`config.mk`:
```
export PLATFORM = ihp-sg13g2
export DESIGN_NAME = hc_sb
export DESIGN_NICKNAME = d
export VERILOG_FILES = /design/src/rtl/hc_sb_pkg.sv /design/src/rtl/hc_scoreboard.sv /design/src/rtl/hc_sb.sv
export SDC_FILE = /design/constraint.sdc
export NUM_CORES = 1
export LEC_CHECK = 0
export BUFFER_PORTS_ARGS = -buffer_cell sg13g2_buf_2
export CORE_ASPECT_RATIO = 0.75
export CORE_UTILIZATION = 54
export CTS_BUF_LIST = sg13g2_buf_8
export CTS_CLUSTER_DIAMETER = 30
export DETAILED_ROUTE_END_ITERATION = 10
export GPL_TIMING_DRIVEN = 0
export PLACE_DENSITY_LB_ADDON = 0.2
export SLEW_MARGIN = 20
export SYNTH_ARGS = -nofsm -noshare
export SYNTH_HDL_FRONTEND = slang
export SYNTH_SLANG_ARGS = --single-unit
```
`constraint.sdc`:
```
create_clock -name clk -period 2.1 [get_ports clk]
set_input_delay 0.21 -clock clk [delete_from_list [all_inputs] [get_ports clk]]
set_output_delay 0.21 -clock clk [all_outputs]
set_load 0.005 [all_outputs]
```
`src/rtl/hc_sb_pkg.sv`:
```
// hc_sb_pkg: shared types and defaults for the second-generation hazard controller.
//   fwd_sel_t     - E-stage operand mux select (no bypass / from M / from W)
//   NREG_DEF      - default architectural register count (x0 hardwired zero)
//   LONG_MAX_DEF  - default limit on outstanding long-latency (MDU) ops
package hc_sb_pkg;

  localparam int NREG_DEF     = 32;
  localparam int LONG_MAX_DEF = 4;

  typedef enum logic [1:0] {
    FWD_NONE = 2'd0,
    FWD_M    = 2'd1,
    FWD_W    = 2'd2
  } fwd_sel_t;

endpackage

```
`src/rtl/hc_scoreboard.sv`:
```
// hc_scoreboard: pending-register tracker for long-latency ops that retire
// outside the normal pipeline.
//   clk, reset        - clock, synchronous active-high reset
//   issue, issue_rd   - a long op leaves E and will write issue_rd later
//   done, done_rd     - the long unit writes done_rd this cycle
//   pending[NREG]     - one bit per register with a result still in flight
//   full              - outstanding count has reached LONG_MAX
//   err               - sticky: a completion arrived that was never issued
module hc_scoreboard
  import hc_sb_pkg::*;
#(
  parameter int NREG     = NREG_DEF,
  parameter int LONG_MAX = LONG_MAX_DEF,
  parameter int REG_W    = $clog2(NREG)
) (
  input  logic             clk,
  input  logic             reset,
  input  logic             issue,
  input  logic [REG_W-1:0] issue_rd,
  input  logic             done,
  input  logic [REG_W-1:0] done_rd,
  output logic [NREG-1:0]  pending,
  output logic             full,
  output logic             err
);

  localparam int CNT_W = $clog2(LONG_MAX + 1);

  logic [CNT_W-1:0] count;
  logic             done_ok;

  // A completion is only honoured if something is outstanding and its
  // register is actually marked; anything else is flagged, never applied.
  assign done_ok = done && (count != '0) && pending[done_rd];
  assign full    = (count == CNT_W'(LONG_MAX));

  always_ff @(posedge clk) begin
    if (reset) begin
      pending <= '0;
      count   <= '0;
      err     <= 1'b0;
    end else begin
      // Clear before set so a coincident issue to the same register keeps it marked.
      if (done_ok)
        pending[done_rd] <= 1'b0;
      if (issue && (issue_rd != '0))
        pending[issue_rd] <= 1'b1;

      if (issue && !done_ok && !full)
        count <= count + 1'b1;
      else if (!issue && done_ok)
        count <= count - 1'b1;

      if (done && !done_ok)
        err <= 1'b1;
    end
  end

endmodule

```
`src/rtl/hc_sb.sv`:
```
// hc_sb: hazard controller for the F/D/E/M/W core.
//   Inputs : pipeline-stage register ids and write/load/long flags, je (taken
//            jump in E), busy_M (LSU hold), long_done/long_rd (MDU retire).
//   Outputs: stall_*/flush_* for each pipeline register, fwd_a_E/fwd_b_E
//            operand selects, sb_pending, long_full, sb_err.
// Control priority: busy_M > je > D-stage hazard. Forwarding is independent
// of the stall logic and always reflects the current M/W contents.
module hc_sb
  import hc_sb_pkg::*;
#(
  parameter int NREG     = NREG_DEF,
  parameter int LONG_MAX = LONG_MAX_DEF,
  parameter int REG_W    = $clog2(NREG)
) (
  input  logic             clk,
  input  logic             reset,
  input  logic             je,
  input  logic             busy_M,
  input  logic [REG_W-1:0] rs1_D,
  input  logic [REG_W-1:0] rs2_D,
  input  logic             rs1_used_D,
  input  logic             rs2_used_D,
  input  logic [REG_W-1:0] rd_D,
  input  logic             long_D,
  input  logic [REG_W-1:0] rs1_E,
  input  logic [REG_W-1:0] rs2_E,
  input  logic [REG_W-1:0] rd_E,
  input  logic             we_E,
  input  logic             load_E,
  input  logic             long_E,
  input  logic [REG_W-1:0] rd_M,
  input  logic             we_M,
  input  logic [REG_W-1:0] rd_W,
  input  logic             we_W,
  input  logic             long_done,
  input  logic [REG_W-1:0] long_rd,
  output logic             stall_F,
  output logic             stall_D,
  output logic             flush_D,
  output logic             stall_E,
  output logic             flush_E,
  output logic             stall_M,
  output logic             flush_M,
  output logic             stall_W,
  output logic             flush_W,
  output fwd_sel_t         fwd_a_E,
  output fwd_sel_t         fwd_b_E,
  output logic [NREG-1:0]  sb_pending,
  output logic             long_full,
  output logic             sb_err
);

  logic issue;
  logic load_use;
  logic sb_raw;
  logic sb_waw;
  logic hazard_D;

  // A long op only counts as issued once it actually leaves E.
  assign issue = long_E && we_E && (rd_E != '0) && !busy_M;

  hc_scoreboard #(
    .NREG     (NREG),
    .LONG_MAX (LONG_MAX),
    .REG_W    (REG_W)
  ) u_sb (
    .clk      (clk),
    .reset    (reset),
    .issue    (issue),
    .issue_rd (rd_E),
    .done     (long_done),
    .done_rd  (long_rd),
    .pending  (sb_pending),
    .full     (long_full),
    .err      (sb_err)
  );

  function automatic fwd_sel_t fwd_pick(
    input logic [REG_W-1:0] rs,
    input logic             m_we,
    input logic [REG_W-1:0] m_rd,
    input logic             w_we,
    input logic [REG_W-1:0] w_rd
  );
    if (m_we && (m_rd == rs) && (m_rd != '0))
      return FWD_M;
    else if (w_we && (w_rd == rs) && (w_rd != '0))
      return FWD_W;
    else
      return FWD_NONE;
  endfunction

  assign fwd_a_E = fwd_pick(rs1_E, we_M, rd_M, we_W, rd_W);
  assign fwd_b_E = fwd_pick(rs2_E, we_M, rd_M, we_W, rd_W);

  // No bypass exists for long_done: a reader of the retiring register sees
  // its pending bit for one more cycle and stalls until it clears.
  assign load_use = load_E && we_E && (rd_E != '0) &&
                    ((rs1_used_D && (rs1_D == rd_E)) ||
                     (rs2_used_D && (rs2_D == rd_E)));
  assign sb_raw   = (rs1_used_D && (rs1_D != '0) && sb_pending[rs1_D]) ||
                    (rs2_used_D && (rs2_D != '0) && sb_pending[rs2_D]);
  assign sb_waw   = (rd_D != '0) && sb_pending[rd_D];
  assign hazard_D = load_use || sb_raw || sb_waw || (long_D && long_full);

  always_comb begin
    stall_F = 1'b0;
    stall_D = 1'b0;
    flush_D = 1'b0;
    stall_E = 1'b0;
    flush_E = 1'b0;
    stall_M = 1'b0;
    flush_M = 1'b0;
    stall_W = 1'b0;
    flush_W = 1'b0;
    if (busy_M) begin
      stall_F = 1'b1;
      stall_D = 1'b1;
      stall_E = 1'b1;
      stall_M = 1'b1;
      flush_W = 1'b1;
    end else if (je) begin
      flush_D = 1'b1;
      flush_E = 1'b1;
    end else if (hazard_D) begin
      stall_F = 1'b1;
      stall_D = 1'b1;
      flush_E = 1'b1;
    end
  end

endmodule

```
==> results of run 1 <==
worst max-delay path, delay by kind of cell:
family | cells | cell delay [ns]
multiplexers | 1 | 0.33
AO/OA/AOI/OAI | 2 | 0.43
buffers and inverters | 4 | 0.65
AND/OR/NAND/NOR | 3 | 0.33
worst paths after layout:
check	end	slack, ns
min reg2reg	u_sb.err	0.28
max	u_sb.pending[1]	0.16
min	u_sb.err	0.23
max reg2reg	u_sb.pending[1]	0.54
Yosys cell counts:
| library cell | number |
|---|---|
| inv_2 | 1 |
| nand2b_1 | 12 |
| inv_1 | 23 |
| tiehi | 1 |
| nor2_2 | 1 |
| buf_4 | 3 |
| nand4_1 | 4 |
| a221oi_1 | 20 |
| o21ai_1 | 16 |
| a22oi_1 | 6 |
| buf_1 | 27 |
| nor3_1 | 13 |
| nor4_1 | 7 |
| buf_8 | 3 |
| a21oi_1 | 62 |
| nor2_1 | 14 |
| or2_1 | 8 |
| dfrbpq_1 | 36 |
| buf_2 | 13 |
| nand3_1 | 11 |
| or4_1 | 5 |
| tielo | 1 |
| nor2b_1 | 17 |
| nand3b_1 | 4 |
| mux2_1 | 8 |
| xor2_1 | 24 |
| nand2_1 | 30 |
| xnor2_1 | 9 |
| a21o_1 | 1 |
| and4_1 | 1 |
| and2_1 | 21 |
| a21oi_2 | 1 |
| buf_16 | 1 |
| mux4_1 | 26 |
| nor3_2 | 5 |
| mux2_2 | 2 |
through the flow:
step	total power [uW]	hold WS (ns)
after global routing	1820	0.225
after global placement	1220	0.272
after CTS	1760	0.224
after detailed placement	1240	0.276
after floorplan	1140	0.269
final	1770	0.228
power by group:
group	internal (uW)	switching, uW
registers	935	3.49
clock network	320	207
logic	154	146
total	1410	357
logic make-up (layout without fill, tap and decap cells):
kind of cell / after synthesis / count (layout) / share of synthesized area (%)
AND/OR/NAND/NOR: 153 / 153 / 21.6
buffers and inverters: 71 / 190 / 9.26
flip-flops: 36 / 36 / 27.0
XOR/XNOR: 33 / 33 / 7.32
multiplexers: 36 / 36 / 18.0
AO/OA/AOI/OAI: 106 / 106 / 16.7
other: 2 / 38 / 0.222
per-layer routing:
metal / routed length [um] / GRT usage (%)
Metal3: 8750 / 19.2
Metal2: 8260 / 26.4
Metal4: 1150 / 0.485
Metal5: 29 / 0
layout make-up:
type	count	area share [%]
sequential	36	22.2
inverter	24	1.66
multi-input combinational	328	52.2
clock inverter	4	0.273
clock buffer	9	2.67
timing repair buffer	106	11.6
buffer	47	5.95
tie	38	3.46
sequential cells by signal, indices dropped and copies added, names as in the netlist:
signal	cells
u_sb.pending	32
u_sb.count	3
u_sb.err	1
repair_timing:
action / CTS / global route
resized for setup: 0 / 1
hold endpoints to repair: 0 / 0
endpoints found under the setup margin: 0 / 1
setup buffers: 0 / 0
==> impl_metrics.csv, run 1 <==
group,metric,value,unit
sta,fin_crit_sh,92.3,%
hold_path,min_path_type,"input pin to flip-flop",
clocking,cts.clk_slew.worst_paths,0.03,ns
critical_path,worst_path_largest_cell_delay,0.33,ns
routing,viasPerCell,6.53,
clocking,cts.htree.levels,3,
sta,max_slew_margin,84.1,%
layout,fin_cells,592,
critical_path,cp.arrival,1.95,ns
critical_path,worst_setup_path_start_kind,"input pin",
critical_path,startpoint,"long_rd[1]",
run,maxCapViolCount,0,
clocking,cts_tree,"built",
hold_path,min_from,"long_done",
critical_path,end_kind,"flip-flop",
logic_synthesis,synth_top_area_share,27.0,%
power,p_leak,0.263,uW
clocking,clock-root-buffer,"buf_8",
logic_synthesis,syn_area_per_cell,15.0,um2
layout,final_common_cell,"buf_2",
logic_synthesis,ys_seq_elements,36,
critical_path,cp.required,2.11,ns
logic_synthesis,synth_area,6540,um2
floorplanning,die_height,130,um
layout,syn_to_final_growth,21.7,%
hold_path,worstHoldPathCells,3,
critical_path,crit_slowest_cell,"mux4_1",
logic_synthesis,yosysSeqAreaShare,27.0,%
layout,multi_input_area,4160,um2
layout,seqCellArea,1760,um2
floorplanning,io-pin-count,105,
place,post-place-cells,579,
sta,max_slew.worst_pin.slew,0.400,ns
layout,diodes,0,
critical_path,worstPathMaxFanout,8,
global_route,grt_first_pass_wirelength,27200,um
floorplanning,rows,24,
logic_synthesis,synthTopCellsByArea,"dfrbpq_1, mux4_1, a21oi_1",
clocking,clkSinkCount,36,
logic_synthesis,syn_inst,437,
routing,postRouteAntennaNets,0,
routing,drtIter0Drc,396,
sta,fmax,516,MHz
global_route,overflow,0,
sta,hold_viol_final,0,
floorplanning,core_area,11500,um2
place,placed_area,7730,um2
critical_path,crit_chain,"buf_2, buf_16, buf_1, mux4_1, nand3_1, nand4_1, a221oi_1, buf_4, nor3_2, a221oi_1",
layout,final_cell_mix,"buf_2, a21oi_1, buf_1, dfrbpq_1, tiehi",
global_route,grt_max_degree,9,
place,place_hpwl,14800,um
sta,fin_skew,0.00709,ns
routing,drt_pass1_iterations,4,
global_route,grt_use_total,11.3,%
floorplanning,start_util,56.9,%
run_status,outcome,"completed",
routing,vias,3864,
global_route,antenna_found_initial,0,
place,place_congestion,0.524,
layout,drive_gt1_share,20.9,%
layout,fin_area,7960,um2
place,port_buffers,84,
floorplanning,die_w,162,um
global_route,grt_pass1_vias,3871,
floorplanning,n_tap_cell,0,
layout,num-fill-cells,590,
logic_synthesis,synth.distinct_cells,36,
clocking,clockBufferDepth,2,
routing,wl_per_cell,30.7,um
critical_path,critPathKind,"input pin to flip-flop",
sta,layout_setup_ws,0.161,ns
power,peakVddDrop,0.00471,V
routing,wl,18200,um
sta,setup_tns,0,ns
critical_path,r2r_start,"u_sb.pending[5]",
clocking,postCtsHoldBufs,0,
power,power_density,222,nW/um2
sta,rsz0062_at_grt,"no",
sta,setup_violations,0,
routing,drc,0,
place,pre_cts_ws,-0.0114,ns
critical_path,worst_r2r_path_depth,7,
layout,final_nets,648,
clocking,clk_latency,0.18,ns
floorplanning,die_area,21100,um2
sta,slew_viol_final,0,
layout,final_util,69.3,%
critical_path,cpMostUsedCell,"a221oi_1",
logic_synthesis,ys_warn_count,1,
logic_synthesis,yosysTopAreaCell,"dfrbpq_1",
sta,finalCriticalPeriod,1.94,ns
sta,drv_fanout,0,
clocking,cts_buffers,9,
No activity file was read; power rests on OpenSTA's default activity.
==> inputs of run 2 (changes only) <==
SYNTH_HIERARCHICAL = 1   (was unset)
==> impl_metrics.csv, run 2 <==
group,metric,value,unit
place,port_buffers,95,
routing,viasPerCell,6.44,
layout,final_util,69.1,%
sta,hold_viol_final,0,
routing,postRouteAntennaNets,0,
logic_synthesis,yosysMostFrequentCell,"o21ai_1",
critical_path,cp.arrival,2.05,ns
run,maxCapViolCount,0,
clocking,cts.htree.levels,3,
logic_synthesis,yosys_most_used_dff,"dfrbpq_1",
global_route,antenna_found_initial,0,
critical_path,critPathKind,"input pin to flip-flop",
power,total_power,1810,uW
floorplanning,rows,25,
power,p_clk_share,28.8,%
floorplanning,core_area,12400,um2
critical_path,cpMostUsedCell,"o21ai_1",
sta,max_slew.worst_pin.slew,0.334,ns
floorplanning,die_height,134,um
power,p_leak,0.295,uW
clocking,cts.clk_slew.worst_paths,0.03,ns
floorplanning,start_util,56.6,%
routing,wl_metal3,9340,um
sta,fin_crit_sh,96.8,%
critical_path,worstPathMaxFanout,8,
global_route,overflow,0,
power,p_int,1430,uW
sta,slew_viol_final,0,
run_status,outcome,"completed",
layout,fin_area,8560,um2
logic_synthesis,ys_seq_elements,36,
logic_synthesis,synth_top_area_share,25.2,%
layout,final_cell_mix,"buf_2, o21ai_1, nand2_1, nor2b_1",
clocking,clkSinkCount,36,
routing,wl_per_cell,30.0,um
logic_synthesis,synth_area,7010,um2
floorplanning,n_tap_cell,0,
layout,final_common_cell,"buf_2",
critical_path,critPathBufInv,7,
clocking,clk_latency,0.17,ns
global_route,grt_first_pass_wirelength,29300,um
sta,drv_fanout,0,
logic_synthesis,synthMuxAreaShare,17.3,%
layout,multi_input_area,4520,um2
power,power_frac_comb,18.6,%
routing,wl,19200,um
clocking,cts_tree,"built",
global_route,grt_use_metal3,19.9,%
power,power_density,212,nW/um2
critical_path,worst_setup_path_start_kind,"input pin",
clocking,cts_buffers,9,
sta,fmax,492,MHz
routing,drt_pass1_iterations,5,
clocking,postCtsHoldBufs,0,
logic_synthesis,synth_compound_area_share,13.1,%
hold_path,min_path_type,"input pin to flip-flop",
global_route,grt_pass1_vias,4068,
global_route,grt_max_degree,9,
sta,setup_violations,0,
place,placed_area,8310,um2
layout,syn_to_final_growth,22.1,%
logic_synthesis,ys_warn_count,4,
logic_synthesis,synthTopCellsByArea,"dfrbpq_1, o21ai_1, mux2_1",
power,p_sw,377,uW
global_route,grt_use_total,11.7,%
floorplanning,io-pin-count,105,
clocking,clock-root-buffer,"buf_8",
global_route,grt.busiest_layer,"Metal2",
logic_synthesis,syn_inst,471,
sta,max_slew_margin,86.7,%
layout,largest_register_ff_count,32,
logic_synthesis,synth.distinct_cells,43,
power,switching_share,20.8,%
layout,largestRegisters,"u_sb/pending x32, u_sb/count x3, u_sb/err x1",
routing,metal2Wirelength,8760,um
sta,rsz0062_at_grt,"no",
layout,seqCellArea,1760,um2
place,place_congestion,0.563,
floorplanning,die_area,22300,um2
clocking,clockBufferDepth,2,
layout,drive_gt1_share,22.6,%
routing,drc,0,
logic_synthesis,yosys-top-cells-count,"o21ai_1, nand2_1, nor2b_1",
power,peakVddDrop,0.00327,V
critical_path,crit_family,"buffers and inverters",
critical_path,crit_chain,"buf_2, buf_4, buf_1, nor2_1, a22oi_1, nand2b_1, nand4_1, o21ai_1, buf_8, buf_2, buf_16, buf_1, o21ai_1, o21ai_1",
layout,final_nets,697,
critical_path,cp.required,2.12,ns
logic_synthesis,yosysTopAreaCell,"dfrbpq_1",
logic_synthesis,syn_area_per_cell,14.9,um2
place,post-place-cells,627,
routing,drtIter0Drc,341,
logic_synthesis,synth-xor-area-share,6.22,%
global_route,use_metal2,27.9,%
layout,regMostFlops,"u_sb/pending",
critical_path,end_kind,"flip-flop",
routing,vias,4131,
logic_synthesis,synth_comb_area_leader,"simple AND/OR/NAND/NOR gates",
critical_path,worst_path_largest_cell_delay,0.19,ns
layout,num-fill-cells,614,
layout,diodes,0,
routing,wl_metal4,1030,um
logic_synthesis,yosys.area_share.simple,28.0,%
floorplanning,die_w,167,um
sta,fin_skew,0.00213,ns
global_route,use_metal4,0.0842,%
sta,finalCriticalPeriod,2.03,ns
place,place_hpwl,15500,um
logic_synthesis,yosysSeqAreaShare,25.2,%
power,seqPwrFrac,52.6,%
layout,fin_cells,641,
critical_path,crit_slowest_cell,"o21ai_1",
-- run 2: changes by cell type in the layout (fill, tap and decap cells not counted), moves of 16 or more --
cell / change
mux2_1: +25
nor2b_1: +25
o21ai_1: +60
a221oi_1: -16
a21oi_1: -57
-- run 2: kinds of logic after synthesis --
logic type                after synthesis
buffers and inverters                  49
xor gates and xnor gates               30
AOI/OAI and AO/OA                      95
DFF                                    36
other                                   2
muxes                                  50
and+or+nand+nor                       209
-- run 2: cell type report --
type	count	share of cell area [%]
clock buffers	9	2.48
plain buffers	33	7.23
multi-input cells	384	52.8
repair buffers	121	12.3
clock inverters	4	0.254
tie cells	38	3.22
inverters	16	1.02
flip-flops and latches	36	20.6
-- run 2: path summary, 6_finish.rpt --
check,cells past startpoint,end,start,slack (ns)
setup / recovery,14,u_sb/pending[25],long_rd[4],0.07
hold reg to reg,2,u_sb/err,u_sb/err,0.28
setup reg to reg,11,u_sb/pending[25],u_sb/pending[1],0.15
hold / removal,3,u_sb/err,long_done,0.24
-- run 2: power groups by stage --
stage          Clock [uW]  Sequential [uW]  Combinational (uW)
6_report              523              953                 336
5_1_grt               562              953                 359
4_1_cts               530              953                 329
3_5_place_dp            0              960                 328
3_3_place_gp            0              960                 308
2_1_floorplan           0              958                 214
-- run 2: worst reg2reg max path, delay by kind of cell (launching register included) --
| family | cells | stage delay [ns] |
|---|---|---|
| DFF | 1 | 0.25 |
| buffers and inverters | 4 | 0.61 |
| AOI/OAI and AO/OA | 4 | 0.52 |
| muxes | 1 | 0.17 |
| and+or+nand+nor | 2 | 0.25 |
-- run 2: metal layers --
layer	up-vias	part of all wire (%)
Metal1	2014	-
Metal2	1924	46
Metal3	187	49
Metal4	6	5.4
Metal5	-	0.39
-- run 2: repair_timing --
action,4_1_cts,5_1_grt
setup buffers,0,1
pin swaps,0,1
resized for setup,1,2
endpoints found under the setup margin,24,9
-- run 2: metrics by stage --
step	hold WS [ns]	setup TNS, ns	worst slack [ns]
CTS	0.237	0	0.0561
detailed placement	0.272	-5.48	-0.276
global route	0.236	0	0.0356
finish	0.244	0	0.0679
global placement	0.271	0	0.477
floorplan	0.272	0	0.785
==> inputs of run 3 (changes only) <==
CTS_CLUSTER_SIZE = 5   (was unset)
RECOVER_POWER = 50   (was unset)
==> impl_metrics.csv, run 3 (synthesized netlist as in run 2, its figures left out) <==
group,metric,value,unit
routing,drc,0,
clocking,cts_tree,"built",
run_status,outcome,"completed",
sta,fmax,491,MHz
sta,fin_crit_sh,96.9,%
power,switching_share,20.9,%
clocking,clockBufferDepth,2,
place,post-place-cells,627,
floorplanning,rows,25,
floorplanning,n_tap_cell,0,
floorplanning,die_height,134,um
critical_path,r2r_slack,0.15,ns
power,p_sw,378,uW
floorplanning,die_w,167,um
critical_path,r2r_start,"u_sb/pending[24]",
place,port_buffers,95,
global_route,use_metal2,27.9,%
critical_path,crit_chain,"buf_2, buf_4, buf_1, nor2_1, a22oi_1, nand2b_1, nand4_1, o21ai_1, buf_8, buf_2, buf_16, buf_1, o21ai_1, o21ai_1",
sta,finalCriticalPeriod,2.04,ns
layout,largest_register_ff_count,32,
sta,rsz0062_at_grt,"no",
layout,final_common_cell,"o21ai_1",
clocking,cts.clk_slew.worst_paths,0.03,ns
global_route,grt_use_total,11.7,%
critical_path,critPathKind,"input pin to flip-flop",
global_route,grt_first_pass_wirelength,29300,um
run,maxCapViolCount,0,
critical_path,worst_path_largest_cell_delay,0.19,ns
layout,diodes,0,
hold_path,min_path_type,"input pin to flip-flop",
sta,slew_viol_final,0,
layout,num-fill-cells,630,
sta,hold_viol_final,0,
layout,largestRegisters,"u_sb/pending x32, u_sb/count x3, u_sb/err x1",
power,power_frac_comb,18.5,%
routing,drtIter0Drc,367,
layout,final_nets,697,
routing,wl_per_cell,30.0,um
critical_path,cp.required,2.12,ns
global_route,overflow,0,
place,placed_area,8310,um2
sta,drv_fanout,0,
floorplanning,die_area,22300,um2
hold_path,min_from,"long_done",
sta,setup_violations,0,
power,p_leak,0.295,uW
critical_path,cpMostUsedCell,"o21ai_1",
floorplanning,start_util,56.6,%
sta,max_slew_margin,87.2,%
sta,fin_skew,0.00269,ns
layout,regMostFlops,"u_sb/pending",
place,place_congestion,0.563,
clocking,clock-root-buffer,"buf_8",
critical_path,worst_setup_path_start_kind,"input pin",
clocking,clk_latency,0.18,ns
routing,postRouteAntennaNets,0,
global_route,grt_use_metal3,19.9,%
sta,setup_tns,0,ns
critical_path,end_kind,"flip-flop",
power,peakVddDrop,0.00326,V
global_route,grt.busiest_layer,"Metal2",
layout,seqCellArea,1760,um2
layout,final_cell_mix,"o21ai_1, buf_1, buf_2, nand2_1, nor2b_1",
place,place_hpwl,15500,um
critical_path,worstPathMaxFanout,8,
routing,viasPerCell,6.49,
power,seqPwrFrac,52.6,%
layout,fin_cells,641,
layout,syn_to_final_growth,21.1,%
power,p_int,1430,uW
sta,max_slew.worst_pin.slew,0.321,ns
routing,wl,19200,um
global_route,use_metal4,0.0842,%
floorplanning,io-pin-count,105,
power,power_density,213,nW/um2
power,p_clk_share,28.9,%
routing,drt_pass1_iterations,5,
critical_path,cp.arrival,2.06,ns
critical_path,startpoint,"long_rd[4]",
routing,vias,4158,
layout,fin_area,8480,um2
layout,drive_gt1_share,16.4,%
sta,timing.hold.ws,0.245,ns
global_route,antenna_found_initial,0,
floorplanning,core_area,12400,um2
critical_path,crit_slowest_cell,"o21ai_1",
layout,multi_input_area,4520,um2
global_route,grt_max_degree,9,
global_route,grt_pass1_vias,4068,
clocking,clkSinkCount,36,
clocking,cts_buffers,9,
clocking,cts.htree.levels,3,
-- run 3: cell count changes in the layout (fill, tap and decap cells not counted) --
| cell | change |
|---|---|
| buf_1 | +40 |
| buf_2 | -40 |
-- run 3: repair_timing --
item,CTS,global route
gates cloned,0,0
setup buffers,0,1
hold buffers,0,0
endpoints found under the setup margin,24,9
gates resized for setup,1,2
pin swaps,0,1
-- run 3: metrics by stage --
| step | power (uW) | setup WS [ns] | util (%) |
|---|---|---|---|
| after floorplan | 1170 | 0.785 | - |
| after global placement | 1270 | 0.477 | 65.6 |
| after detailed placement | 1290 | -0.276 | 67.1 |
| after CTS | 1810 | 0.0561 | 69.0 |
| after global routing | 1870 | 0.0356 | 68.5 |
| final | 1810 | 0.0643 | 68.5 |
-- run 3: cell type report --
type | instances | area share [%]
Timing Repair Buffer | 121 | 11.6
Sequential cell | 36 | 20.8
Clock buffer | 9 | 2.50
Tie cell | 38 | 3.25
Multi-Input combinational cell | 384 | 53.3
Inverter | 16 | 1.03
Clock inverter | 4 | 0.257
Buffer | 33 | 7.29
-- run 3: worst max-delay path: cells and delay by family --
| family | cells | cell delay (ns) |
|---|---|---|
| buffers and inverters | 7 | 0.94 |
| AND/OR/NAND/NOR | 3 | 0.38 |
| AO/OA/AOI/OAI | 4 | 0.53 |
-- run 3: power groups by stage --
stage	clock (uW)	combinational, uW	sequential, uW
floorplan	0	214	958
global placement	0	308	960
detailed placement	0	328	960
CTS	530	329	953
global route	562	357	953
finish	524	334	953
-- run 3: worst paths after layout --
check        cells past startpoint                to
max                             14  u_sb/pending[25]
min                              3          u_sb/err
max reg2reg                     11  u_sb/pending[25]
min reg2reg                      2          u_sb/err
-- run 3: metal layers --
metal | vias to the layer above | routed length, um
Metal2 | 1932 | 8630
Metal4 | 7 | 1070
Metal1 | 2019 | -
Metal3 | 200 | 9480
Metal5 | - | 62
